## src/rtl/wb_spi_front_pkg.sv

```systemverilog
// Shared definitions for the Wishbone-to-SPI front end: the register map,
// the status-register layout and the state encodings of both FSMs.
package wb_spi_front_pkg;

    // Word addresses of the register map (address 3 is reserved)
    localparam logic [1:0] ADR_CR   = 2'd0;
    localparam logic [1:0] ADR_DATA = 2'd1;
    localparam logic [1:0] ADR_SR   = 2'd2;

    // Status register bit positions
    localparam int SR_IRQ_BIT   = 15;
    localparam int SR_BUSY_BIT  = 14;
    localparam int SR_DROP_BIT  = 13;
    localparam int SR_FULL_BIT  = 12;
    localparam int SR_EMPTY_BIT = 11;
    localparam int SR_LEVEL_LSB = 8;
    localparam int SR_LEVEL_W   = 3;

    // Bus-side FSM: wait for a request, hold an SPI strobe, acknowledge
    typedef enum logic [1:0] {
        B_IDLE,
        B_REQ,
        B_ACK
    } bus_state_e;

    // Drain FSM: move one FIFO byte into the SPI core and wait for it to finish
    typedef enum logic [1:0] {
        D_IDLE,
        D_ISSUE,
        D_WAIT_BUSY,
        D_WAIT_DONE
    } drain_state_e;

    // Assemble the status word from its individual fields
    function automatic logic [15:0] packStatus(
        input logic                  irq,
        input logic                  busy,
        input logic                  drop,
        input logic                  full,
        input logic                  empty,
        input logic [SR_LEVEL_W-1:0] level
    );
        logic [15:0] s;
        s                                = '0;
        s[SR_IRQ_BIT]                    = irq;
        s[SR_BUSY_BIT]                   = busy;
        s[SR_DROP_BIT]                   = drop;
        s[SR_FULL_BIT]                   = full;
        s[SR_EMPTY_BIT]                  = empty;
        s[SR_LEVEL_LSB +: SR_LEVEL_W]    = level;
        return s;
    endfunction

endpackage

```

## src/rtl/wb_spi_txfifo.sv

```systemverilog
// Small circular TX byte FIFO. Pointers carry one extra wrap bit so that
// full and empty can be told apart without a separate counter.
module wb_spi_txfifo
    import wb_spi_front_pkg::*;
#(
    parameter int DEPTH_LOG2 = 2
) (
    input  logic                  clk_i,
    input  logic                  rst_ni,
    input  logic                  push_i,
    input  logic [7:0]            data_i,
    input  logic                  pop_i,
    output logic [7:0]            data_o,
    output logic                  full_o,
    output logic                  empty_o,
    output logic [DEPTH_LOG2:0]   level_o
);

    localparam int DEPTH = 1 << DEPTH_LOG2;

    logic [7:0]          mem_q [DEPTH];
    logic [DEPTH_LOG2:0] wrPtr_q, wrPtr_d;
    logic [DEPTH_LOG2:0] rdPtr_q, rdPtr_d;
    logic                doPush;
    logic                doPop;

    assign empty_o = (wrPtr_q == rdPtr_q);
    assign full_o  = (wrPtr_q[DEPTH_LOG2] != rdPtr_q[DEPTH_LOG2]) &&
                     (wrPtr_q[DEPTH_LOG2-1:0] == rdPtr_q[DEPTH_LOG2-1:0]);
    assign level_o = wrPtr_q - rdPtr_q;
    assign data_o  = mem_q[rdPtr_q[DEPTH_LOG2-1:0]];

    assign doPush  = push_i && !full_o;
    assign doPop   = pop_i && !empty_o;

    // Advance each pointer independently so a push and a pop together leave the level alone
    always_comb begin
        wrPtr_d = wrPtr_q;
        rdPtr_d = rdPtr_q;
        if (doPush) begin
            wrPtr_d = wrPtr_q + 1'b1;
        end
        if (doPop) begin
            rdPtr_d = rdPtr_q + 1'b1;
        end
    end

    // Pointer registers; clearing them is enough to make the FIFO empty
    always_ff @(posedge clk_i or negedge rst_ni) begin
        if (!rst_ni) begin
            wrPtr_q <= '0;
            rdPtr_q <= '0;
        end else begin
            wrPtr_q <= wrPtr_d;
            rdPtr_q <= rdPtr_d;
        end
    end

    // Storage array; contents need no reset because the pointers gate every read
    always_ff @(posedge clk_i) begin
        if (doPush) begin
            mem_q[wrPtr_q[DEPTH_LOG2-1:0]] <= data_i;
        end
    end

endmodule

```

## src/rtl/wb_spi_front.sv

```systemverilog
// Wishbone classic slave in front of the SPI interface core. Software writes
// CR through directly, bursts data bytes into a TX FIFO, and a drain engine
// hands those bytes to the core one transfer at a time.
module wb_spi_front
    import wb_spi_front_pkg::*;
#(
    parameter int DEPTH_LOG2 = 2,
    parameter int TIMEOUT    = 64
) (
    input  logic        clk,
    input  logic        rst,
    input  logic        wb_cyc_i,
    input  logic        wb_stb_i,
    input  logic        wb_we_i,
    input  logic [1:0]  wb_adr_i,
    input  logic [15:0] wb_dat_i,
    output logic [15:0] wb_dat_o,
    output logic        wb_ack_o,
    output logic        wb_err_o,
    output logic [11:0] if_din,
    output logic        if_cmd,
    output logic        if_wr,
    output logic        if_rd,
    input  logic [9:0]  if_dout,
    input  logic        if_ack,
    input  logic        if_irq,
    output logic        irq_o
);

    localparam int              TIMER_W    = (TIMEOUT > 1) ? $clog2(TIMEOUT) : 1;
    localparam logic [TIMER_W-1:0] TIMER_LAST = TIMER_W'(TIMEOUT - 1);

    bus_state_e          busState_q, busState_d;
    drain_state_e        drainState_q, drainState_d;
    logic [11:0]         shadow_q, shadow_d;
    logic [15:0]         wbDat_q, wbDat_d;
    logic                wbAck_q, wbAck_d;
    logic                wbErr_q, wbErr_d;
    logic                ifCmd_q, ifCmd_d;
    logic                ifWr_q, ifWr_d;
    logic                ifRd_q, ifRd_d;
    logic [11:0]         ifDin_q, ifDin_d;
    logic                irq_q;
    logic                dropFlag_q, dropFlag_d;
    logic [TIMER_W-1:0]  timer_q, timer_d;

    logic                accept;
    logic                drainStart;
    logic                clearDrop;
    logic                setDrop;
    logic                fifoPush;
    logic                fifoPop;
    logic                fifoFull;
    logic                fifoEmpty;
    logic [DEPTH_LOG2:0] fifoLevel;
    logic [7:0]          fifoHead;
    logic [15:0]         statusWord;
    logic                coreBusy;

    assign coreBusy = if_dout[8];

    // A bus request is only taken while the drain engine is parked and the core is quiet
    assign accept = (busState_q == B_IDLE) && wb_cyc_i && wb_stb_i &&
                    (drainState_q == D_IDLE) && !if_ack;

    assign statusWord = packStatus(if_dout[9], coreBusy, dropFlag_q, fifoFull, fifoEmpty,
                                   SR_LEVEL_W'(fifoLevel));

    wb_spi_txfifo #(
        .DEPTH_LOG2 (DEPTH_LOG2)
    ) u_txfifo (
        .clk_i   (clk),
        .rst_ni  (rst),
        .push_i  (fifoPush),
        .data_i  (wb_dat_i[7:0]),
        .pop_i   (fifoPop),
        .data_o  (fifoHead),
        .full_o  (fifoFull),
        .empty_o (fifoEmpty),
        .level_o (fifoLevel)
    );

    // Bus FSM: decode the access, hold cmd/rd strobes until the core acks, then ack/err once
    always_comb begin
        busState_d = busState_q;
        shadow_d   = shadow_q;
        wbDat_d    = wbDat_q;
        wbAck_d    = 1'b0;
        wbErr_d    = 1'b0;
        ifCmd_d    = 1'b0;
        ifRd_d     = 1'b0;
        fifoPush   = 1'b0;
        clearDrop  = 1'b0;
        case (busState_q)
            B_IDLE: begin
                if (accept) begin
                    case (wb_adr_i)
                        ADR_CR: begin
                            if (wb_we_i) begin
                                shadow_d   = wb_dat_i[11:0];
                                ifCmd_d    = 1'b1;
                                busState_d = B_REQ;
                            end else begin
                                wbDat_d    = {4'b0, shadow_q};
                                wbAck_d    = 1'b1;
                                busState_d = B_ACK;
                            end
                        end
                        ADR_DATA: begin
                            if (wb_we_i) begin
                                if (fifoFull) begin
                                    wbErr_d = 1'b1;
                                end else begin
                                    fifoPush = 1'b1;
                                    wbAck_d  = 1'b1;
                                end
                                busState_d = B_ACK;
                            end else begin
                                ifRd_d     = 1'b1;
                                busState_d = B_REQ;
                            end
                        end
                        ADR_SR: begin
                            if (!wb_we_i) begin
                                wbDat_d   = statusWord;
                                clearDrop = 1'b1;
                            end
                            wbAck_d    = 1'b1;
                            busState_d = B_ACK;
                        end
                        default: begin
                            wbErr_d    = 1'b1;
                            busState_d = B_ACK;
                        end
                    endcase
                end
            end
            B_REQ: begin
                ifCmd_d = ifCmd_q && !if_ack;
                ifRd_d  = ifRd_q && !if_ack;
                if (if_ack) begin
                    if (ifRd_q) begin
                        wbDat_d = {8'b0, if_dout[7:0]};
                    end
                    wbAck_d    = 1'b1;
                    busState_d = B_ACK;
                end
            end
            B_ACK: begin
                busState_d = B_IDLE;
            end
            default: begin
                busState_d = B_IDLE;
            end
        endcase
    end

    // Drain FSM: pop a byte, strobe it in, then wait for busy to rise and fall (or give up)
    always_comb begin
        drainState_d = drainState_q;
        timer_d      = timer_q;
        ifWr_d       = 1'b0;
        fifoPop      = 1'b0;
        drainStart   = 1'b0;
        setDrop      = 1'b0;
        case (drainState_q)
            D_IDLE: begin
                if (!fifoEmpty && (busState_q == B_IDLE) && !accept && !if_ack && !coreBusy) begin
                    drainStart   = 1'b1;
                    fifoPop      = 1'b1;
                    ifWr_d       = 1'b1;
                    drainState_d = D_ISSUE;
                end
            end
            D_ISSUE: begin
                ifWr_d = ifWr_q && !if_ack;
                if (if_ack) begin
                    timer_d      = '0;
                    drainState_d = D_WAIT_BUSY;
                end
            end
            D_WAIT_BUSY: begin
                if (coreBusy) begin
                    drainState_d = D_WAIT_DONE;
                end else if (timer_q == TIMER_LAST) begin
                    setDrop      = 1'b1;
                    drainState_d = D_IDLE;
                end else begin
                    timer_d = timer_q + 1'b1;
                end
            end
            D_WAIT_DONE: begin
                if (!coreBusy) begin
                    drainState_d = D_IDLE;
                end
            end
            default: begin
                drainState_d = D_IDLE;
            end
        endcase
    end

    // Shared if_din register; it also serves as the holding register for the byte being drained
    always_comb begin
        ifDin_d = ifDin_q;
        if (accept && wb_we_i && (wb_adr_i == ADR_CR)) begin
            ifDin_d = wb_dat_i[11:0];
        end else if (drainStart) begin
            ifDin_d = {4'b0, fifoHead};
        end
    end

    // Drop flag: an SR read clears it, but a timeout in the same cycle takes priority
    always_comb begin
        dropFlag_d = dropFlag_q;
        if (clearDrop) begin
            dropFlag_d = 1'b0;
        end
        if (setDrop) begin
            dropFlag_d = 1'b1;
        end
    end

    // State and output registers; reset clears strobes immediately without a clock
    always_ff @(posedge clk or negedge rst) begin
        if (!rst) begin
            busState_q   <= B_IDLE;
            drainState_q <= D_IDLE;
            shadow_q     <= '0;
            wbDat_q      <= '0;
            wbAck_q      <= 1'b0;
            wbErr_q      <= 1'b0;
            ifCmd_q      <= 1'b0;
            ifWr_q       <= 1'b0;
            ifRd_q       <= 1'b0;
            ifDin_q      <= '0;
            irq_q        <= 1'b0;
            dropFlag_q   <= 1'b0;
            timer_q      <= '0;
        end else begin
            busState_q   <= busState_d;
            drainState_q <= drainState_d;
            shadow_q     <= shadow_d;
            wbDat_q      <= wbDat_d;
            wbAck_q      <= wbAck_d;
            wbErr_q      <= wbErr_d;
            ifCmd_q      <= ifCmd_d;
            ifWr_q       <= ifWr_d;
            ifRd_q       <= ifRd_d;
            ifDin_q      <= ifDin_d;
            irq_q        <= if_irq;
            dropFlag_q   <= dropFlag_d;
            timer_q      <= timer_d;
        end
    end

    assign wb_dat_o = wbDat_q;
    assign wb_ack_o = wbAck_q;
    assign wb_err_o = wbErr_q;
    assign if_din   = ifDin_q;
    assign if_cmd   = ifCmd_q;
    assign if_wr    = ifWr_q;
    assign if_rd    = ifRd_q;
    assign irq_o    = irq_q;

endmodule
```

## config.mk

```make
export PLATFORM = asap7
export DESIGN_NAME = wb_spi_front
export DESIGN_NICKNAME = d
export VERILOG_FILES = /design/src/rtl/wb_spi_front_pkg.sv /design/src/rtl/wb_spi_txfifo.sv /design/src/rtl/wb_spi_front.sv
export SDC_FILE = /design/constraint.sdc
export NUM_CORES = 1
export LEC_CHECK = 0
export ABC_AREA = 1
export BUFFER_PORTS_ARGS = -buffer_cell BUFx4_ASAP7_75t_R
export CAP_MARGIN = 10
export CELL_PAD_IN_SITES_DETAIL_PLACEMENT = 1
export CELL_PAD_IN_SITES_GLOBAL_PLACEMENT = 1
export CORE_AREA = 1.5 1.5 14.8 15
export CORNER = WC
export DETAILED_ROUTE_END_ITERATION = 7
export DIE_AREA = 0 0 16.3 16.5
export PLACE_DENSITY_LB_ADDON = 0.1
export SYNTH_ARGS = -nofsm -noshare
export SYNTH_HDL_FRONTEND = slang
export SYNTH_SLANG_ARGS = --single-unit
```

## constraint.sdc

```tcl
# times in ps, capacitances in fF
create_clock -name clk -period 610 [get_ports clk]
set_input_delay 61 -clock clk [delete_from_list [all_inputs] [get_ports clk]]
set_output_delay 61 -clock clk [all_outputs]
set_load 2 [all_outputs]
```

## asap7_excerpts/config.mk

```make
# From asap7/config.mk (excerpt)
# The design's config.mk overrides what is set with ?=.
export DONT_USE_CELLS          = *x1p*_ASAP7* *xp*_ASAP7*
export DONT_USE_CELLS          += SDF* ICG*
export MIN_ROUTING_LAYER       ?= M2
export MIN_CLK_ROUTING_LAYER   ?= M4
export MAX_ROUTING_LAYER       ?= M7
```

## asap7_excerpts/tech.lef

```lef
# From asap7/lef/asap7_tech_1x_201209.lef (excerpt)
LAYER M2
  TYPE ROUTING ;
  DIRECTION HORIZONTAL ;
  WIDTH 0.018 ;
  PITCH 0.045 0.036 ;
END M2
LAYER M3
  TYPE ROUTING ;
  DIRECTION VERTICAL ;
  PITCH 0.036 ;
  WIDTH 0.018 ;
END M3
LAYER M4
  TYPE ROUTING ;
  DIRECTION HORIZONTAL ;
  PITCH 0.048 ;
  WIDTH 0.024 ;
END M4
LAYER M5
  TYPE ROUTING ;
  DIRECTION VERTICAL ;
  PITCH 0.048 ;
  WIDTH 0.024 ;
END M5
LAYER M6
  TYPE ROUTING ;
  DIRECTION HORIZONTAL ;
  PITCH 0.064 ;
  WIDTH 0.032 ;
END M6
LAYER M7
  TYPE ROUTING ;
  DIRECTION VERTICAL ;
  PITCH 0.064 ;
  WIDTH 0.032 ;
  TYPE ROUTING ;
  DIRECTION VERTICAL ;
END M7
# From asap7/lef/asap7sc7p5t_28_R_1x_220121a.lef (excerpt)
SITE asap7sc7p5t
  CLASS CORE ;
  SIZE 0.054 BY 0.270 ;
END asap7sc7p5t
```

## asap7_excerpts/setRC.tcl

```tcl
# From asap7/setRC.tcl (excerpt)
# kohm/um and fF/um, for estimates until the routed wires are extracted.
set_layer_rc -layer M2 -resistance 4.62311E-02 -capacitance 1.84542E-01
set_layer_rc -layer M3 -resistance 3.63251E-02 -capacitance 1.53955E-01
set_layer_rc -layer M4 -resistance 2.03083E-02 -capacitance 1.89434E-01
set_layer_rc -layer M5 -resistance 1.93005E-02 -capacitance 1.71593E-01
set_layer_rc -layer M6 -resistance 1.18619E-02 -capacitance 1.76146E-01
set_layer_rc -layer M7 -resistance 1.25311E-02 -capacitance 1.47030E-01
set_wire_rc -signal -resistance 3.23151E-02 -capacitance 1.73323E-01
set_wire_rc -clock -resistance 5.13971E-02 -capacitance 1.44549E-01
```

## asap7_excerpts/cells.lib

```liberty
/* An excerpt, not the whole library; the values are those that the flow read. Cells: for some kinds
   of gate, the type with the most total area after synthesis (run 1). Some cells of the worst setup
   path after layout (run 1) are included. Some of that path's arcs have their delay table, with
   only the index points near the path's slews and loads. All files have the units and conditions of
   the first. Everything else is left out. */
/* asap7/lib/NLDM/asap7sc7p5t_AO_RVT_SS_nldm_211120.lib.gz */
library (asap7sc7p5t_AO_RVT_SS_nldm_211120) {
  delay_model : table_lookup;
  capacitive_load_unit (1,ff);
  leakage_power_unit : "1pW";
  time_unit : "1ps";
  voltage_unit : "1V";
  nom_temperature : 100;
  nom_voltage : 0.63;
  operating_conditions (PVT_0P63V_100C) {
    process : 1;
    temperature : 100;
    voltage : 0.63;
  }
  cell (AOI21x1_ASAP7_75t_R) {
    area : 0.11664;
    leakage_power () {
      value : 1808.77;
    }
    pin (Y) {
      direction : output;
      function : "(!A1 * !B) + (!A2 * !B)";
    }
    pin (A1) {
      direction : input;
      capacitance : 1.02945;
      rise_capacitance : 1.02081;
      fall_capacitance : 1.02945;
    }
    pin (A2) {
      direction : input;
      capacitance : 0.885352;
      rise_capacitance : 0.885352;
      fall_capacitance : 0.883103;
    }
    pin (B) {
      direction : input;
      capacitance : 1.06635;
      rise_capacitance : 1.06635;
      fall_capacitance : 1.06424;
    }
  }
}
/* asap7/lib/NLDM/asap7sc7p5t_INVBUF_RVT_SS_nldm_220122.lib.gz */
library (asap7sc7p5t_INVBUF_RVT_SS_nldm_211120) {
  lu_table_template (delay_template_7x7_x1) {
    variable_1 : input_net_transition;
    variable_2 : total_output_net_capacitance;
  }
  cell (INVx1_ASAP7_75t_R) {
    area : 0.04374;
    leakage_power () {
      value : 707.158;
    }
    pin (Y) {
      direction : output;
      function : "!A";
    }
    pin (A) {
      direction : input;
      capacitance : 0.578766;
      rise_capacitance : 0.578766;
      fall_capacitance : 0.578112;
    }
  }
  cell (INVx3_ASAP7_75t_R) {
    area : 0.0729;
    pin (Y) {
      direction : output;
      function : "!A";
      timing () {
        related_pin : "A";
        timing_sense : negative_unate;
        timing_type : combinational;
        cell_fall (delay_template_7x7_x1) {
          index_1 ("20, 40, 80");
          index_2 ("2.88, 5.76");
          values ( \
            "14.3869, 19.3142", \
            "19.5175, 26.2252", \
            "26.2912, 36.0137" \
          );
        }
      }
    }
    pin (A) {
      direction : input;
      capacitance : 1.64217;
      rise_capacitance : 1.64217;
      fall_capacitance : 1.6398;
    }
  }
}
/* asap7/lib/NLDM/asap7sc7p5t_OA_RVT_SS_nldm_211120.lib.gz */
library (asap7sc7p5t_OA_RVT_SS_nldm_211120) {
  lu_table_template (delay_template_7x7_x1) {
    variable_1 : input_net_transition;
    variable_2 : total_output_net_capacitance;
  }
  cell (OAI21x1_ASAP7_75t_R) {
    area : 0.11664;
    leakage_power () {
      value : 1909.21;
    }
    pin (Y) {
      direction : output;
      function : "(!A1 * !A2) + (!B)";
      timing () {
        related_pin : "A2";
        timing_sense : negative_unate;
        timing_type : combinational;
        cell_fall (delay_template_7x7_x1) {
          index_1 ("20, 40, 80, 160");
          index_2 ("0.72, 1.44");
          values ( \
            "14.9205, 18.25", \
            "18.8855, 22.7291", \
            "24.6344, 29.6402", \
            "32.2809, 39.1273" \
          );
        }
      }
    }
    pin (A1) {
      direction : input;
      capacitance : 1.02824;
      rise_capacitance : 1.02824;
      fall_capacitance : 1.01848;
    }
    pin (A2) {
      direction : input;
      capacitance : 0.874367;
      rise_capacitance : 0.874367;
      fall_capacitance : 0.872499;
    }
    pin (B) {
      direction : input;
      capacitance : 1.16756;
      rise_capacitance : 1.16664;
      fall_capacitance : 1.16756;
    }
  }
}
/* asap7/lib/NLDM/asap7sc7p5t_SEQ_RVT_SS_nldm_220123.lib */
library (asap7sc7p5t_SEQ_RVT_SS_nldm_220123) {
  cell (DFFASRHQNx1_ASAP7_75t_R) {
    area : 0.37908;
    leakage_power () {
      value : 4004.39;
    }
    pin (QN) {
      direction : output;
      function : "IQN";
    }
    pin (CLK) {
      direction : input;
      capacitance : 0.433982;
      rise_capacitance : 0.433982;
      fall_capacitance : 0.433396;
    }
    pin (D) {
      direction : input;
      capacitance : 0.527811;
      rise_capacitance : 0.527811;
      fall_capacitance : 0.521693;
    }
    pin (RESETN) {
      direction : input;
      capacitance : 0.704025;
      rise_capacitance : 0.704025;
      fall_capacitance : 0.701066;
    }
    pin (SETN) {
      direction : input;
      capacitance : 1.02641;
      rise_capacitance : 1.02641;
      fall_capacitance : 1.0259;
    }
    ff (IQN,IQNN) {
      clear : "!SETN";
      clocked_on : "CLK";
      next_state : "!D";
      preset : "!RESETN";
    }
  }
}
/* asap7/lib/NLDM/asap7sc7p5t_SIMPLE_RVT_SS_nldm_211120.lib.gz */
library (asap7sc7p5t_SIMPLE_RVT_SS_nldm_211120) {
  lu_table_template (delay_template_7x7_x1) {
    variable_1 : input_net_transition;
    variable_2 : total_output_net_capacitance;
  }
  cell (NAND2x1_ASAP7_75t_R) {
    area : 0.08748;
    pin (Y) {
      direction : output;
      function : "(!A) + (!B)";
      timing () {
        related_pin : "A";
        timing_sense : negative_unate;
        timing_type : combinational;
        cell_rise (delay_template_7x7_x1) {
          index_1 ("10, 20, 40");
          index_2 ("0.72, 1.44, 2.88");
          values ( \
            "16.7544, 21.5823, 30.9931", \
            "20.3222, 25.1208, 34.5319", \
            "27.0473, 32.5429, 42.1174" \
          );
        }
      }
    }
    pin (A) {
      direction : input;
      capacitance : 0.924899;
      rise_capacitance : 0.924899;
      fall_capacitance : 0.89242;
    }
    pin (B) {
      direction : input;
      capacitance : 0.924444;
      rise_capacitance : 0.924352;
      fall_capacitance : 0.924444;
    }
  }
  cell (NAND3x1_ASAP7_75t_R) {
    area : 0.16038;
    leakage_power () {
      value : 1108.92;
    }
    pin (Y) {
      direction : output;
      function : "(!A) + (!B) + (!C)";
    }
    pin (A) {
      direction : input;
      capacitance : 1.2053;
      rise_capacitance : 1.2042;
      fall_capacitance : 1.2053;
    }
    pin (B) {
      direction : input;
      capacitance : 1.17111;
      rise_capacitance : 1.17111;
      fall_capacitance : 1.12726;
    }
    pin (C) {
      direction : input;
      capacitance : 1.11928;
      rise_capacitance : 1.11928;
      fall_capacitance : 1.06684;
    }
  }
  cell (NOR2x2_ASAP7_75t_R) {
    area : 0.1458;
    pin (Y) {
      direction : output;
      function : "(!A * !B)";
      timing () {
        related_pin : "B";
        timing_sense : negative_unate;
        timing_type : combinational;
        cell_fall (delay_template_7x7_x1) {
          index_1 ("20, 40, 80");
          index_2 ("2.88, 5.76, 11.52");
          values ( \
            "19.4243, 26.5561, 40.7421", \
            "25.9905, 34.0992, 48.1849", \
            "35.3628, 46.5631, 63.4651" \
          );
        }
      }
    }
    pin (A) {
      direction : input;
      capacitance : 1.81013;
      rise_capacitance : 1.75854;
      fall_capacitance : 1.81013;
    }
    pin (B) {
      direction : input;
      capacitance : 1.92722;
      rise_capacitance : 1.92722;
      fall_capacitance : 1.9247;
    }
  }
}
```

# Word-level counts from Yosys, hierarchy flattened
# Memory sizes are Yosys's and may differ from the RTL's.
# Cells that the tools add are included.
classes:
  n_addsub: 4
  n_eq_ne: 22
  shifts: 0
  bitwise: 0
  multipliers: 0
  mux: 59
  div: 0
  n_reduce_logical: 34
  magnitude_cmp: 0
op_table:
  columns: ["cell", "n"]
  rows:
  - ["2-to-1 mux 16 bit", 5]
  - ["one-hot mux 16 bit (2 select lines)", 2]
  - ["2-to-1 mux 1 bit", 29]
  - ["2-to-1 mux 12 bit", 2]
  - ["2-to-1 mux 6 bit", 3]
  - ["logical AND 1 bit", 16]
  - ["2-to-1 mux 2 bit", 8]
  - ["!= test 2 bit (second input constant)", 7]
  - ["one-hot mux 6 bit (2 select lines)", 1]
  - ["AND reduction 4 bit", 3]
  - ["one-hot mux 1 bit (2 select lines)", 5]
  - ["!= test 3 bit (second input constant)", 3]
  - ["one-hot mux 2 bit (2 select lines)", 2]
  - ["one-hot mux 2 bit (4 select lines)", 1]
  - ["nonzero test 2 bit", 4]
  - ["AND reduction 7 bit", 1]
  - ["adder 3 x 1 -> 3 bit (second input constant)", 2]
  - ["adder 6 x 1 -> 6 bit (second input constant)", 1]
  - ["== test 2 x 1 -> 1 bit (second input constant)", 3]
  - ["== test 2 bit (second input constant)", 3]
  - ["== test 6 bit (second input constant)", 1]
  - ["logical NOT 2 bit", 3]
  - ["logical NOT 1 bit", 5]
  - ["== test 3 bit", 1]
  - ["8 further kinds", 8]
totals:
  reg_bits: 63
  in_bits: 35
  wordCells: 135
  mem_bits_ro: 0
  latch_bits: 0
  n_memories: 1
  ram_bits: 32
memory_table:
  columns: ["name", "words", "width", "rd", "rd_ports_with_merged_regs", "wr", "line_no", "text"]
  rows:
  - ["u_txfifo.mem_q", 4, 8, 1, 0, 1, "wb_spi_txfifo.sv:21", "logic [7:0] mem_q [DEPTH];"]

# Logic depth before layout (Yosys ltp)
# Gate-level depths: netlist (run 1).
depth:
  word_depth: 13
  mapped_depth: 10
  mapped_depth_nobuf: 8

# Hierarchy
# Synthesis (run 1) repeated with hierarchy kept, for this count alone.
unflattened:
  cells_unflattened: 628
  hier_area_um2: 87.757
modules_own_cells:
  columns: ["module", "area_per_inst_um2", "n_inst", "cells_each"]
  rows:
  - ["wb_spi_front", 50.986, 1, 363]
  - ["wb_spi_txfifo", 36.771, 1, 265]

# Worst setup path after synthesis (run 1)
# Ideal clock, no wire load.
synth_path:
  path_type: "reg-to-reg"
  startpoint: "register busState_q[0]"
  endpoint: "register ifDin_q[7] (netlist: if_din[7])"
  setup_slack_ps: 173.8
  stages_incl_launch_ff: 10
  period_less_slack_ps: 436.2
  arrival_time_ps: 399.2
  path_cell_list: "DFFASRHQNx1 > NAND2x2 > INVx1 > AND2x2 > NAND2x2 > NOR2x2 > BUFx2 > NOR2x1 > AOI21x1 > NAND2x1"
synth_between:
  elab_chain_len: 12
  word_cells_on_any_way: 16
synth_lines:
  columns: ["element", "line_no", "text"]
  rows:
  - ["start: declaration", "wb_spi_front.sv:33", "bus_state_e busState_q, busState_d;"]
  - ["start signal: assignment", "wb_spi_front.sv:241", "busState_q <= busState_d;"]
  - ["logical NOT 2 bit (*)", "wb_spi_front.sv:63, wb_spi_front.sv:168", null]
  - ["logical AND 1 bit (3 in a row)", "wb_spi_front.sv:63", "assign accept = (busState_q == B_IDLE) && wb_cyc_i && wb_stb_i &&"]
  - ["logical AND 1 bit", "wb_spi_front.sv:64", "(drainState_q == D_IDLE) && !if_ack;"]
  - ["logical NOT 1 bit", "wb_spi_front.sv:168", "if (!fifoEmpty && (busState_q == B_IDLE) && !accept && !if_ack && !coreBusy) begin"]
  - ["logical AND 1 bit (3 in a row)", "wb_spi_front.sv:168", null]
  - ["2-to-1 mux 1 bit", "wb_spi_front.sv:168", null]
  - ["2-to-1 mux 1 bit", "wb_spi_front.sv:166", "case (drainState_q)"]
  - ["nonzero test 2 bit (no source line)", null, null]
  - ["end signal: assignment", "wb_spi_front.sv:250", "ifDin_q <= ifDin_d;"]
  - ["end: declaration", "wb_spi_front.sv:42", "logic [11:0] ifDin_q, ifDin_d;"]
# Mark *: on every way between the ends. The rest lies on a longest branch, timed or not.
# A chain may end at the register's enable or synchronous reset.

# Worst setup path after layout (run 1)
layout_path:
  startpoint: "register drainState_q[0]"
  endpoint: "memory u_txfifo.mem_q[3][4]"
layout_between:
  elab_chain_len: 8
layout_lines:
  columns: ["element", "line_no", "text"]
  rows:
  - ["start: declaration", "wb_spi_front.sv:34", "drain_state_e drainState_q, drainState_d;"]
  - ["start signal: assignment", "wb_spi_front.sv:242", "drainState_q <= drainState_d;"]
  - ["logical NOT 2 bit", "wb_spi_front.sv:64", null]
  - ["logical AND 1 bit", "wb_spi_front.sv:63", null]
  - ["logical AND 1 bit", "wb_spi_front.sv:64", null]
  - ["2-to-1 mux 1 bit", "wb_spi_front.sv:96", "if (accept) begin"]
  - ["2-to-1 mux 1 bit", "wb_spi_front.sv:94", "case (busState_q)"]
  - ["logical AND 1 bit", "wb_spi_txfifo.sv:33", "assign doPush = push_i && !full_o;"]
  - ["2-to-1 mux 1 bit", "wb_spi_txfifo.sv:61", "if (doPush) begin"]
  - ["2-to-1 mux 1 bit (implied by the code)", "wb_spi_txfifo.sv:62", "mem_q[wrPtr_q[DEPTH_LOG2-1:0]] <= data_i;"]
  - ["end: declaration", "wb_spi_txfifo.sv:21", null]
# No other way between the ends.

# Use of the excerpt's cells after synthesis (run 1)
synth_cell_usage:
  columns: ["lib_cell", "n", "total_area_um2"]
  rows:
  - ["DFFASRHQNx1", 63, 23.882]
  - ["OAI21x1", 83, 9.681]
  - ["NAND3x1", 44, 7.057]
  - ["NAND2x1", 63, 5.511]
  - ["INVx1", 116, 5.074]
  - ["AOI21x1", 33, 3.849]
  - ["NOR2x2", 2, 0.292]
  - ["INVx3", 2, 0.146]
  - ["other types (26)", 210, 27.192]
  - ["all cells", 616, 82.683]

# Worst setup path after layout (run 1), arc by arc
# Loads are pin plus wire capacitance. Wire resistance can move a delay away from a plain table lookup.
layout_launch:
  path_type: "reg-to-reg"
  launch_clk_at_ps: 96.6
layout_arcs:
  columns: ["lib_cell", "pins", "edges", "wire_delay_in_ps", "input_slew_ps", "fanout", "output_load_fF", "cell_delay_ps"]
  rows:
  - ["DFFASRHQNx1", "CLK -> QN", "rise -> fall", 0.0, 43.9, 6, 7.27, 146.1]
  - ["NAND2x2", "B -> Y", "fall -> rise", 0.9, 104.6, 4, 4.99, 54.5]
  - ["NOR2x2", "B -> Y", "rise -> fall", 0.3, 65.2, 3, 3.34, 33.4]
  - ["NAND2x2", "A -> Y", "fall -> rise", 0.3, 33.7, 4, 5.47, 38.4]
  - ["INVx3", "A -> Y", "rise -> fall", 0.7, 52.2, 4, 4.15, 24.8]
  - ["NAND3x2", "B -> Y", "fall -> rise", 0.3, 27.4, 13, 14.56, 67.4]
  - ["BUFx5", "A -> Y", "rise -> rise", 2.1, 128.7, 13, 13.76, 79.8]
  - ["OAI21x1", "A2 -> Y", "rise -> fall", 1.0, 52.4, 1, 0.96, 22.1]
  - ["NAND2x1", "A -> Y", "fall -> rise", 0.1, 38.6, 1, 0.74, 26.7]
layout_capture:
  arrival_time_ps: 595.3
  required_ps: 683.6
  setup_slack_ps: 88.3

==> results.cfg, run 1 <==
[outcome]
outcome = completed

[final_layout]
area_growth_pct = 14.4
fillers = 1261
layout.nets = 771
drive_gt1_frac = 0.192
multiInputGateArea_um2 = 40.2
seqCellArea_um2 = 33.2
antenna_cells = 0

[grt]
grt_remaining_overflow = 0
grt_max_degree = 64
grt_first_pass_wirelength_um = 2800
grt_pass1_vias = 5443
gr-usage-all-layers = 0.0824

[setup_path]
cp-start-kind = register
path_class = reg -> reg
critPathCaptureType = register
crit_fanout = 13
crit_arrival_ps = 595
cp.required_ps = 684
rr_worst_depth = 8

[timing]
maxSlewViolCount = 0
clock_skew_ps = 8.01
rsz0062_at_grt = no
setup_tns_ps = 0
period_share = 0.855
hold_violations = 0
fin_crit_ps = 522
slew_headroom = 0.270
tightest_slew_ps = 233
hold_ws_ps = 6.93
setup_violations = 0
fmaxAchievable_ghz = 1.92

[routing]
vias = 5462
ant_nets = 0
dr_wl_m3_um = 929
vias_per_cell = 6.52
dr.pass1.iters = 2
drc_errors = 0
dr.first_iter.drc_count = 112
m4_length_um = 101
routed_wl_um = 1760
drt-m2-wl_um = 678
wire_per_inst_um = 2.10

[power_and_ir_drop]
leakagePower_nw = 986
power.density_mw_per_mm2 = 5970
max-vdd-ir-drop_mv = 1.64

[clocking]
cts_resized = 0
clock-sinks = 95
clock_latency_ps = 98
numCtsBuffers = 9
cts_tree = done
root_buffer = BUFx4
cts_hold_buffers = 3
cts_setup_buffers = 0
path_clk_slew_ps = 46
htreeDepth = 3
clockBufferDepth = 2

[die]
rows = 49
die_w_um = 16.3
dieHeight_um = 16.5
num_io_pins = 69
start_util = 0.470
die-area_um2 = 269
core_um2 = 176

[synthesis]
synth_area_um2 = 82.7
yosysTopAreaCellShare = 0.289
ys_warn_count = 1
synth_commonest_cells = INVx1 (116), OAI21x1 (83), DFFASRHQNx1 (63), NAND2x1 (63), NAND3x1 (44)
yosysMostFrequentCell = INVx1
synth_area_leader_cell = DFFASRHQNx1
synth_flop_cell = DFFASRHQNx1
synth_cell_types = 34
ys_async_sr_fraction = 0.663
synthTopCellsByArea = DFFASRHQNx1 (29%), OAI21x1 (12%), DFFHQNx1 (11%)
synth.avg_cell_area_um2 = 0.134
syn-instance-count = 616
ys_seq_area_frac = 0.402
ys_ff_latch = 95

[placement]
io_buffer_count = 64
hpwl_um = 1320
place.gp.congestion = 0.578

[min_path]
whs_path_depth = 3
hp-class = in -> reg

[job]
cap_violations = 0
-- cell families (layout without fill, tap and decap cells) --
| family | count (synthesis) | count (layout) | synth area share |
|---|---|---|---|
| and+or+nand+nor | 183 | 183 | 0.240 |
| DFF | 95 | 95 | 0.402 |
| buffers and inverters | 158 | 220 | 0.111 |
| xor gates and xnor gates | 8 | 8 | 0.0155 |
| adders and majority gates | 1 | 1 | 0.00247 |
| other | 1 | 63 | 0.000529 |
| AOI/OAI and AO/OA | 170 | 170 | 0.228 |
-- worst paths after layout --
path,endpoint,slack [ps],start
min in group asynchronous,wb_dat_o[14],7,rst
setup / recovery,u_txfifo.mem_q[3][4],88,drainState_q[0]
hold / removal,shadow_q[10],7,wb_dat_i[10]
hold reg to reg,if_din[11],83,if_din[11]
max in group asynchronous,if_din[6],543,rst
setup reg to reg,u_txfifo.mem_q[3][4],88,drainState_q[0]
-- flip-flops by register name, summed over array words and instances (netlist names), 2 cells and up --
name	cells
drainState_q	2
wb_dat_o	16
u_txfifo.wrPtr_q	3
if_din	12
u_txfifo.rdPtr_q	3
u_txfifo.mem_q	32
timer_q	6
shadow_q	12
busState_q	2
-- critical path: stages (launching register included) --
cell         delay, ps
DFFASRHQNx1        146
NAND2x2             55
NOR2x2              33
NAND2x2             38
INVx3               25
NAND3x2             67
BUFx5               80
OAI21x1             22
NAND2x1             27
-- per-layer routing --
metal	up-vias	share of wire	global-route usage
M1	2115	-	-
M2	3099	0.39	0.177
M3	197	0.53	0.179
M4	51	0.057	0.0216
M5	0	0.028	0.0194
M6	0	0	0
M7	-	0	0
-- power breakdown --
group	internal, W	switching (W)	leakage, nW
combinational	0.000109	0.000162	738
clock	0.0000436	0.0000527	36.7
sequential	0.000174	0.0000219	211
-- final cells by class --
| type | count | share of cell area |
|---|---|---|
| Timing Repair Buffer | 83 | 0.0857 |
| Multi-Input combinational cell | 362 | 0.425 |
| Tie cell | 63 | 0.0291 |
| Tap cell | 98 | 0.0302 |
| Sequential cell | 95 | 0.351 |
| Clock buffer | 12 | 0.0173 |
| Inverter | 121 | 0.0570 |
| Clock inverter | 4 | 0.00416 |
-- stage by stage --
step                power [W]  std cells  cell area, um^2   util  setup slack, ps
detailed placement   0.000474        817             92.2  0.525             95.6
floorplan            0.000418        678             85.4      -              174
global placement     0.000469        817             92.2  0.525              101
CTS                  0.000568        836             94.4  0.537             88.7
finish               0.000564        838             94.6  0.538             88.3
global route         0.000588        838             94.6  0.538             66.7
-- placed cells by master, fill, tap and decap left out, drive strengths merged, types with 3 or more instances in the layout --
cell type,count
AO21,37
OR3,5
NOR2,42
AO32,9
AND3,5
TIEHI,63
OA21,3
DFFASRHQN,63
AOI21,33
AND2,15
NAND2,67
NAND3,45
OAI21,83
DFFHQN,32
BUF,95
XNOR2,4
XOR2,4
INV,125
(Power assumes the default switching activity.)
==> inputs of run 2 (changes only) <==
--- a/config.mk
+++ b/config.mk
@@ -10,10 +10,10 @@
 export CAP_MARGIN = 10
 export CELL_PAD_IN_SITES_DETAIL_PLACEMENT = 1
 export CELL_PAD_IN_SITES_GLOBAL_PLACEMENT = 1
-export CORE_AREA = 1.5 1.5 14.8 15
+export CORE_AREA = 1.5 1.5 15.5 15.7
 export CORNER = WC
 export DETAILED_ROUTE_END_ITERATION = 7
-export DIE_AREA = 0 0 16.3 16.5
+export DIE_AREA = 0 0 17 17.2
 export PLACE_DENSITY_LB_ADDON = 0.1
 export SYNTH_ARGS = -nofsm -noshare
 export SYNTH_HDL_FRONTEND = slang
==> constraint.sdc (replaced) <==
# times in ps, capacitances in fF
create_clock -name clk -period 470 [get_ports clk]
set_input_delay 47 -clock clk [delete_from_list [all_inputs] [get_ports clk]]
set_output_delay 47 -clock clk [all_outputs]
set_load 2 [all_outputs]
==> results.cfg, run 2 (same netlist as run 1, synthesis figures left out) <==
[timing]
rsz0062_at_grt = yes
hold_violations = 0
setup_violations = 0
slew_headroom = 0.207
tightest_slew_ps = 254
fin_crit_ps = 453
fmaxAchievable_ghz = 2.21
maxSlewViolCount = 0
period_share = 0.964
hold_ws_ps = 5.89
clock_skew_ps = 7.65

[setup_path]
crit_fanout = 18
critPathCaptureType = register
path_class = reg -> reg
cp-start-kind = register
cp.required_ps = 561
crit_arrival_ps = 544

[routing]
m4_length_um = 95
drt-m2-wl_um = 702
dr.pass1.iters = 4
drc_errors = 0
dr.first_iter.drc_count = 106
ant_nets = 0
wire_per_inst_um = 2.09
dr_wl_m3_um = 954
vias = 5472
routed_wl_um = 1800
vias_per_cell = 6.37

[placement]
io_buffer_count = 64
place.gp.congestion = 0.566
hpwl_um = 1380
placedCellCount = 833

[final_layout]
final_cell_mix = INVx1 (116), OAI21x1 (83), BUFx4 (73)
largest_reg_flops = 32
drive_gt1_frac = 0.209
layout.nets = 786
antenna_cells = 0
area_growth_pct = 16.0
final-instance-count-excl-fill = 859
final_common_cell = INVx1

[die]
die_w_um = 17
rows = 52
core_um2 = 196
dieHeight_um = 17.2
num_io_pins = 69
die-area_um2 = 292
start_util = 0.421

[clocking]
clockBufferDepth = 2
htreeDepth = 3
cts_tree = done
numCtsBuffers = 9
cts_setup_buffers = 0
clock-sinks = 95
path_clk_slew_ps = 43
root_buffer = BUFx4
clock_latency_ps = 97

[outcome]
outcome = completed

[job]
cap_violations = 0

[grt]
grt_pass1_vias = 5540
grt_max_degree = 64
grt_first_pass_wirelength_um = 2850
grt_remaining_overflow = 0
gr-usage-all-layers = 0.0769

[power_and_ir_drop]
power.density_mw_per_mm2 = 7670
leakagePower_nw = 1000
max-vdd-ir-drop_mv = 2.22

[min_path]
hp-class = in -> reg
==> run 2: cell types whose count changed in the layout (fill, tap and decap cells not counted), moves of 2 or more <==
| cell | before | now |
|---|---|---|
| BUFx2 | 17 | 31 |
| BUFx3 | 0 | 3 |
| BUFx4f | 0 | 2 |
| BUFx6f | 2 | 0 |
| INVx5 | 2 | 0 |
==> run 2: final cells by class <==
| class | instances | area (um^2) |
|---|---|---|
| repair buffers | 98 | 9.23 |
| inverters | 121 | 5.39 |
| clock buffers | 14 | 1.79 |
| clock inverters | 2 | 0.146 |
| fillers | 1323 | 100 |
| well taps | 104 | 3.03 |
| multi-input cells | 362 | 40.4 |
| flip-flops and latches | 95 | 33.2 |
| tie cells | 63 | 2.76 |
==> run 2: path summary, 6_finish.rpt <==
kind,startpoint,end,slack [ps],depth (start not counted)
min reg2reg,if_din[9],if_din[9],84,1
max reg2reg,drainState_q[1],u_txfifo.mem_q[2][3],17,7
min,wb_dat_i[7],u_txfifo.mem_q[2][7],6,3
max,drainState_q[1],u_txfifo.mem_q[2][3],17,7
min in group asynchronous,rst,wb_dat_o[5],7,2
max in group asynchronous,rst,if_din[3],384,2
==> run 2: routing by layer <==
metal  part of all wire  global-route usage  vias to the layer above
M7                    0                   0                        -
M6                    0                   0                        0
M2                 0.39               0.171                     3078
M1                    -                   -                     2145
M3                 0.53               0.166                      199
M4                0.053              0.0130                       50
M5                0.026              0.0213                        0
==> run 2: what timing repair did <==
item                       in CTS  in global routing
setup endpoints to repair       0                 11
resized for setup               0                  3
hold buffers                   10                  0
hold endpoints to repair       61                  0
==> run 2: report_power, final <==
group,switching (W),internal [W],leakage [nW]
sequential,0.0000245,0.000226,211
clock,0.0000641,0.0000569,33.9
combinational,0.000217,0.000146,759
total,0.000305,0.000429,1000
==> run 2: critical path, cell delays in order, from the launching register on <==
cell and delay [ps]:
DFFASRHQNx1 127, NAND2x2 57, NOR2x2 35, NAND2x2 40
AOI211x1 38, BUFx3 85, NAND3x1 42, NAND2x1 18
==> run 2: through the flow <==
stage               setup TNS (ps)  total power [W]  instance area, um^2  worst slack, ps   util
global route                 -1.00         0.000767                 95.9            -1.00  0.488
floorplan                        0         0.000542                 85.4             33.8      -
detailed placement               0         0.000622                 93.0             16.1  0.474
finish                           0         0.000735                 95.9             17.0  0.488
CTS                              0         0.000741                 95.7             11.0  0.487
global placement                 0         0.000617                 93.0             24.7  0.474
==> inputs of run 3 (changes only) <==
--- a/config.mk
+++ b/config.mk
@@ -6,7 +6,6 @@
 export NUM_CORES = 1
 export LEC_CHECK = 0
 export ABC_AREA = 1
-export BUFFER_PORTS_ARGS = -buffer_cell BUFx4_ASAP7_75t_R
 export CAP_MARGIN = 10
 export CELL_PAD_IN_SITES_DETAIL_PLACEMENT = 1
 export CELL_PAD_IN_SITES_GLOBAL_PLACEMENT = 1
@@ -14,7 +13,10 @@
 export CORNER = WC
 export DETAILED_ROUTE_END_ITERATION = 7
 export DIE_AREA = 0 0 17 17.2
+export DONT_BUFFER_PORTS = 1
 export PLACE_DENSITY_LB_ADDON = 0.1
 export SYNTH_ARGS = -nofsm -noshare
 export SYNTH_HDL_FRONTEND = slang
+export SYNTH_HIERARCHICAL = 1
+export SYNTH_MINIMUM_KEEP_SIZE = 0
 export SYNTH_SLANG_ARGS = --single-unit
==> results.cfg, run 3 <==
[outcome]
outcome = finished, violations left
violations = setup timing

[synthesis]
synth_commonest_cells = INVx1 (111), DFFASRHQNx1 (63), NAND3x1 (58), OAI21x1 (53), NAND2x2 (50)
yosysMostFrequentCell = INVx1
synth_cell_types = 35
synth_xor_area_frac = 0.0238
ys_ff_latch = 95
synth.avg_cell_area_um2 = 0.140
synth_fa_ha_area_frac = 0.00233
synth_area_leader_cell = DFFASRHQNx1
synth_comb_area_leader = simple AND/OR/NAND/NOR gates
synthTopCellsByArea = DFFASRHQNx1 (27%), DFFHQNx1 (11%), NAND3x1 (11%)
synth_flop_cell = DFFASRHQNx1
synth_compound_area_frac = 0.175
yosysTopAreaCellShare = 0.272
ys_seq_area_frac = 0.378
ys_warn_count = 33
ys_async_sr_fraction = 0.663
synth_area_um2 = 87.8
syn-instance-count = 628
synthSimpleGateAreaFrac = 0.314

[grt]
grt_pass1_vias = 5515
grtUsagem3 = 0.174
grt_max_degree = 64
grt_remaining_overflow = 0
grt-busiest-layer = M2
m2_usage = 0.174
use_m4 = 0.0163
gr-usage-all-layers = 0.0797
grt_first_pass_wirelength_um = 2950

[final_layout]
final_common_cell = INVx1
drive_gt1_frac = 0.307
fillers = 1345
final_cell_mix = INVx1 (108), BUFx2 (72), DFFASRHQNx1 (63), TIEHIx1 (63), OAI21x1 (53)
seqCellArea_um2 = 33.2
multiInputGateArea_um2 = 48.9
antenna_cells = 0
largest_reg_flops = 32
area_growth_pct = 17.5
layout.nets = 792
finish.utilization = 0.525

[die]
start_util = 0.447
dieHeight_um = 17.2
die_w_um = 17
core_um2 = 196
die-area_um2 = 292
rows = 52
num_io_pins = 69

[clocking]
root_buffer = BUFx4
numCtsBuffers = 9
clock_latency_ps = 96
path_clk_slew_ps = 42
cts_tree = done
clockBufferDepth = 2
clock-sinks = 95
htreeDepth = 3

[placement]
place.gp.congestion = 0.557
hpwl_um = 1450
io_buffer_count = 0

[setup_path]
crit_arrival_ps = 549
r2r_slack_ps = -5
crit_fanout = 9
path_class = reg -> reg
cp-start-kind = register
critPathCaptureType = register
cp.required_ps = 545
rr_worst_depth = 11
reg2reg_from = u_txfifo/wrPtr_q[0]
worst_r2r_endpoint = u_txfifo/mem_q[0][4]

[min_path]
holdPathEnd = shadow_q[8]
hp-class = in -> reg
whs_path_depth = 3
hp-start = wb_dat_i[8]

[routing]
drc_errors = 0
dr.first_iter.drc_count = 75
routed_wl_um = 1880
dr.pass1.iters = 4
dr_wl_m3_um = 1010
m4_length_um = 95
vias = 5623
ant_nets = 0
wire_per_inst_um = 2.17
drt-m2-wl_um = 726
vias_per_cell = 6.50

[job]
cap_violations = 0

[timing]
tightest_slew_ps = 177
hold_ws_ps = 5.63
setup_violations = 11
hold_violations = 0
setup_ws_ps = -4.61
period_share = 1.01
fmaxAchievable_ghz = 2.11
rsz0062_at_grt = yes
slew_headroom = 0.448
fin_crit_ps = 475
maxSlewViolCount = 0
clock_skew_ps = 7.42

[power_and_ir_drop]
power.density_mw_per_mm2 = 7390
leakagePower_nw = 1080
max-vdd-ir-drop_mv = 2.35
power_w = 0.000763
-- run 3: changes by cell type after synthesis, moves of 8 or more --
| cell | change |
|---|---|
| OA21x2 | +8 |
| AOI21x1 | -27 |
| AND3x1 | +8 |
| OAI21x1 | -30 |
| AO22x1 | +8 |
| AND2x2 | -9 |
| NAND2x2 | +46 |
| AND4x1 | +9 |
| NAND2x1 | -17 |
| NAND3x1 | +14 |
-- run 3: worst max-delay path by stage --
stage / slack (ps) / start / depth (start not counted) / end
after global placement: 4 / busState_q[0] / 7 / shadow_q[8]
final: -5 / u_txfifo/wrPtr_q[0] / 11 / u_txfifo/mem_q[0][4]
after CTS: -10 / u_txfifo/wrPtr_q[0] / 11 / u_txfifo/mem_q[1][4]
after detailed placement: -4 / u_txfifo/rdPtr_q[0] / 9 / wb_dat_o[9]
after floorplan: -61 / u_txfifo/rdPtr_q[0] / 12 / u_txfifo/rdPtr_q[0]
after global routing: -28 / u_txfifo/wrPtr_q[0] / 11 / u_txfifo/mem_q[0][4]
-- run 3: cell families (layout without fill, tap and decap cells) --
kind of cell | Yosys count | after routing
AOI/OAI and AO/OA | 138 | 138
xor gates and xnor gates | 13 | 13
adders and majority gates | 1 | 1
buffers and inverters | 151 | 223
DFF | 95 | 95
other | 2 | 63
and+or+nand+nor | 228 | 228
-- run 3: final cells by class --
class	instances	area share
Clock buffer	14	0.0199
Timing Repair Buffer	93	0.0769
Multi-Input combinational cell	380	0.474
Tap cell	104	0.0294
Sequential cell	95	0.322
Inverter	114	0.0493
Tie cell	63	0.0267
Clock inverter	2	0.00113
-- run 3: metrics by stage --
stage	TNS [ps]	worst slack (ps)	instance area (um^2)	instances
finish	-32.0	-4.61	103	865
detailed placement	-4.95	-4.08	97.1	804
global route	-872	-27.6	103	865
CTS	-181	-9.77	102	858
floorplan	-1090	-61.0	94.0	689
global placement	0	4.13	97.1	804
-- run 3: worst max-delay path, cell delays in order (launching register included) --
cell         delay (ps)
DFFASRHQNx1          99
XNOR2x2              65
NAND2x2              24
NOR2x1               22
INVx1                20
AND4x1               51
INVx1                19
AOI21x1              24
BUFx6f               38
BUFx6f               45
NAND3x2              22
NAND2x2              18
-- run 3: where the power goes --
part / internal (W) / switching, W / leakage (nW)
sequential: 0.000230 / 0.0000254 / 214
clock: 0.0000676 / 0.0000616 / 39.8
combinational: 0.000141 / 0.000237 / 826
total: 0.000438 / 0.000324 / 1080
-- run 3: timing repair --
item                       in CTS  in global routing
hold endpoints to repair      130                  2
setup endpoints to repair      33                 58
hold buffers                   38                  1
setup buffers                   0                  6
gates cloned                    0                  0
pin swaps                       1                  1
-- run 3: per-layer routing --
metal,vias to the layer above,part of all wire
M5,0,0.026
M1,2160,-
M4,51,0.051
M3,176,0.54
M7,-,0
M6,0,0
M2,3236,0.39
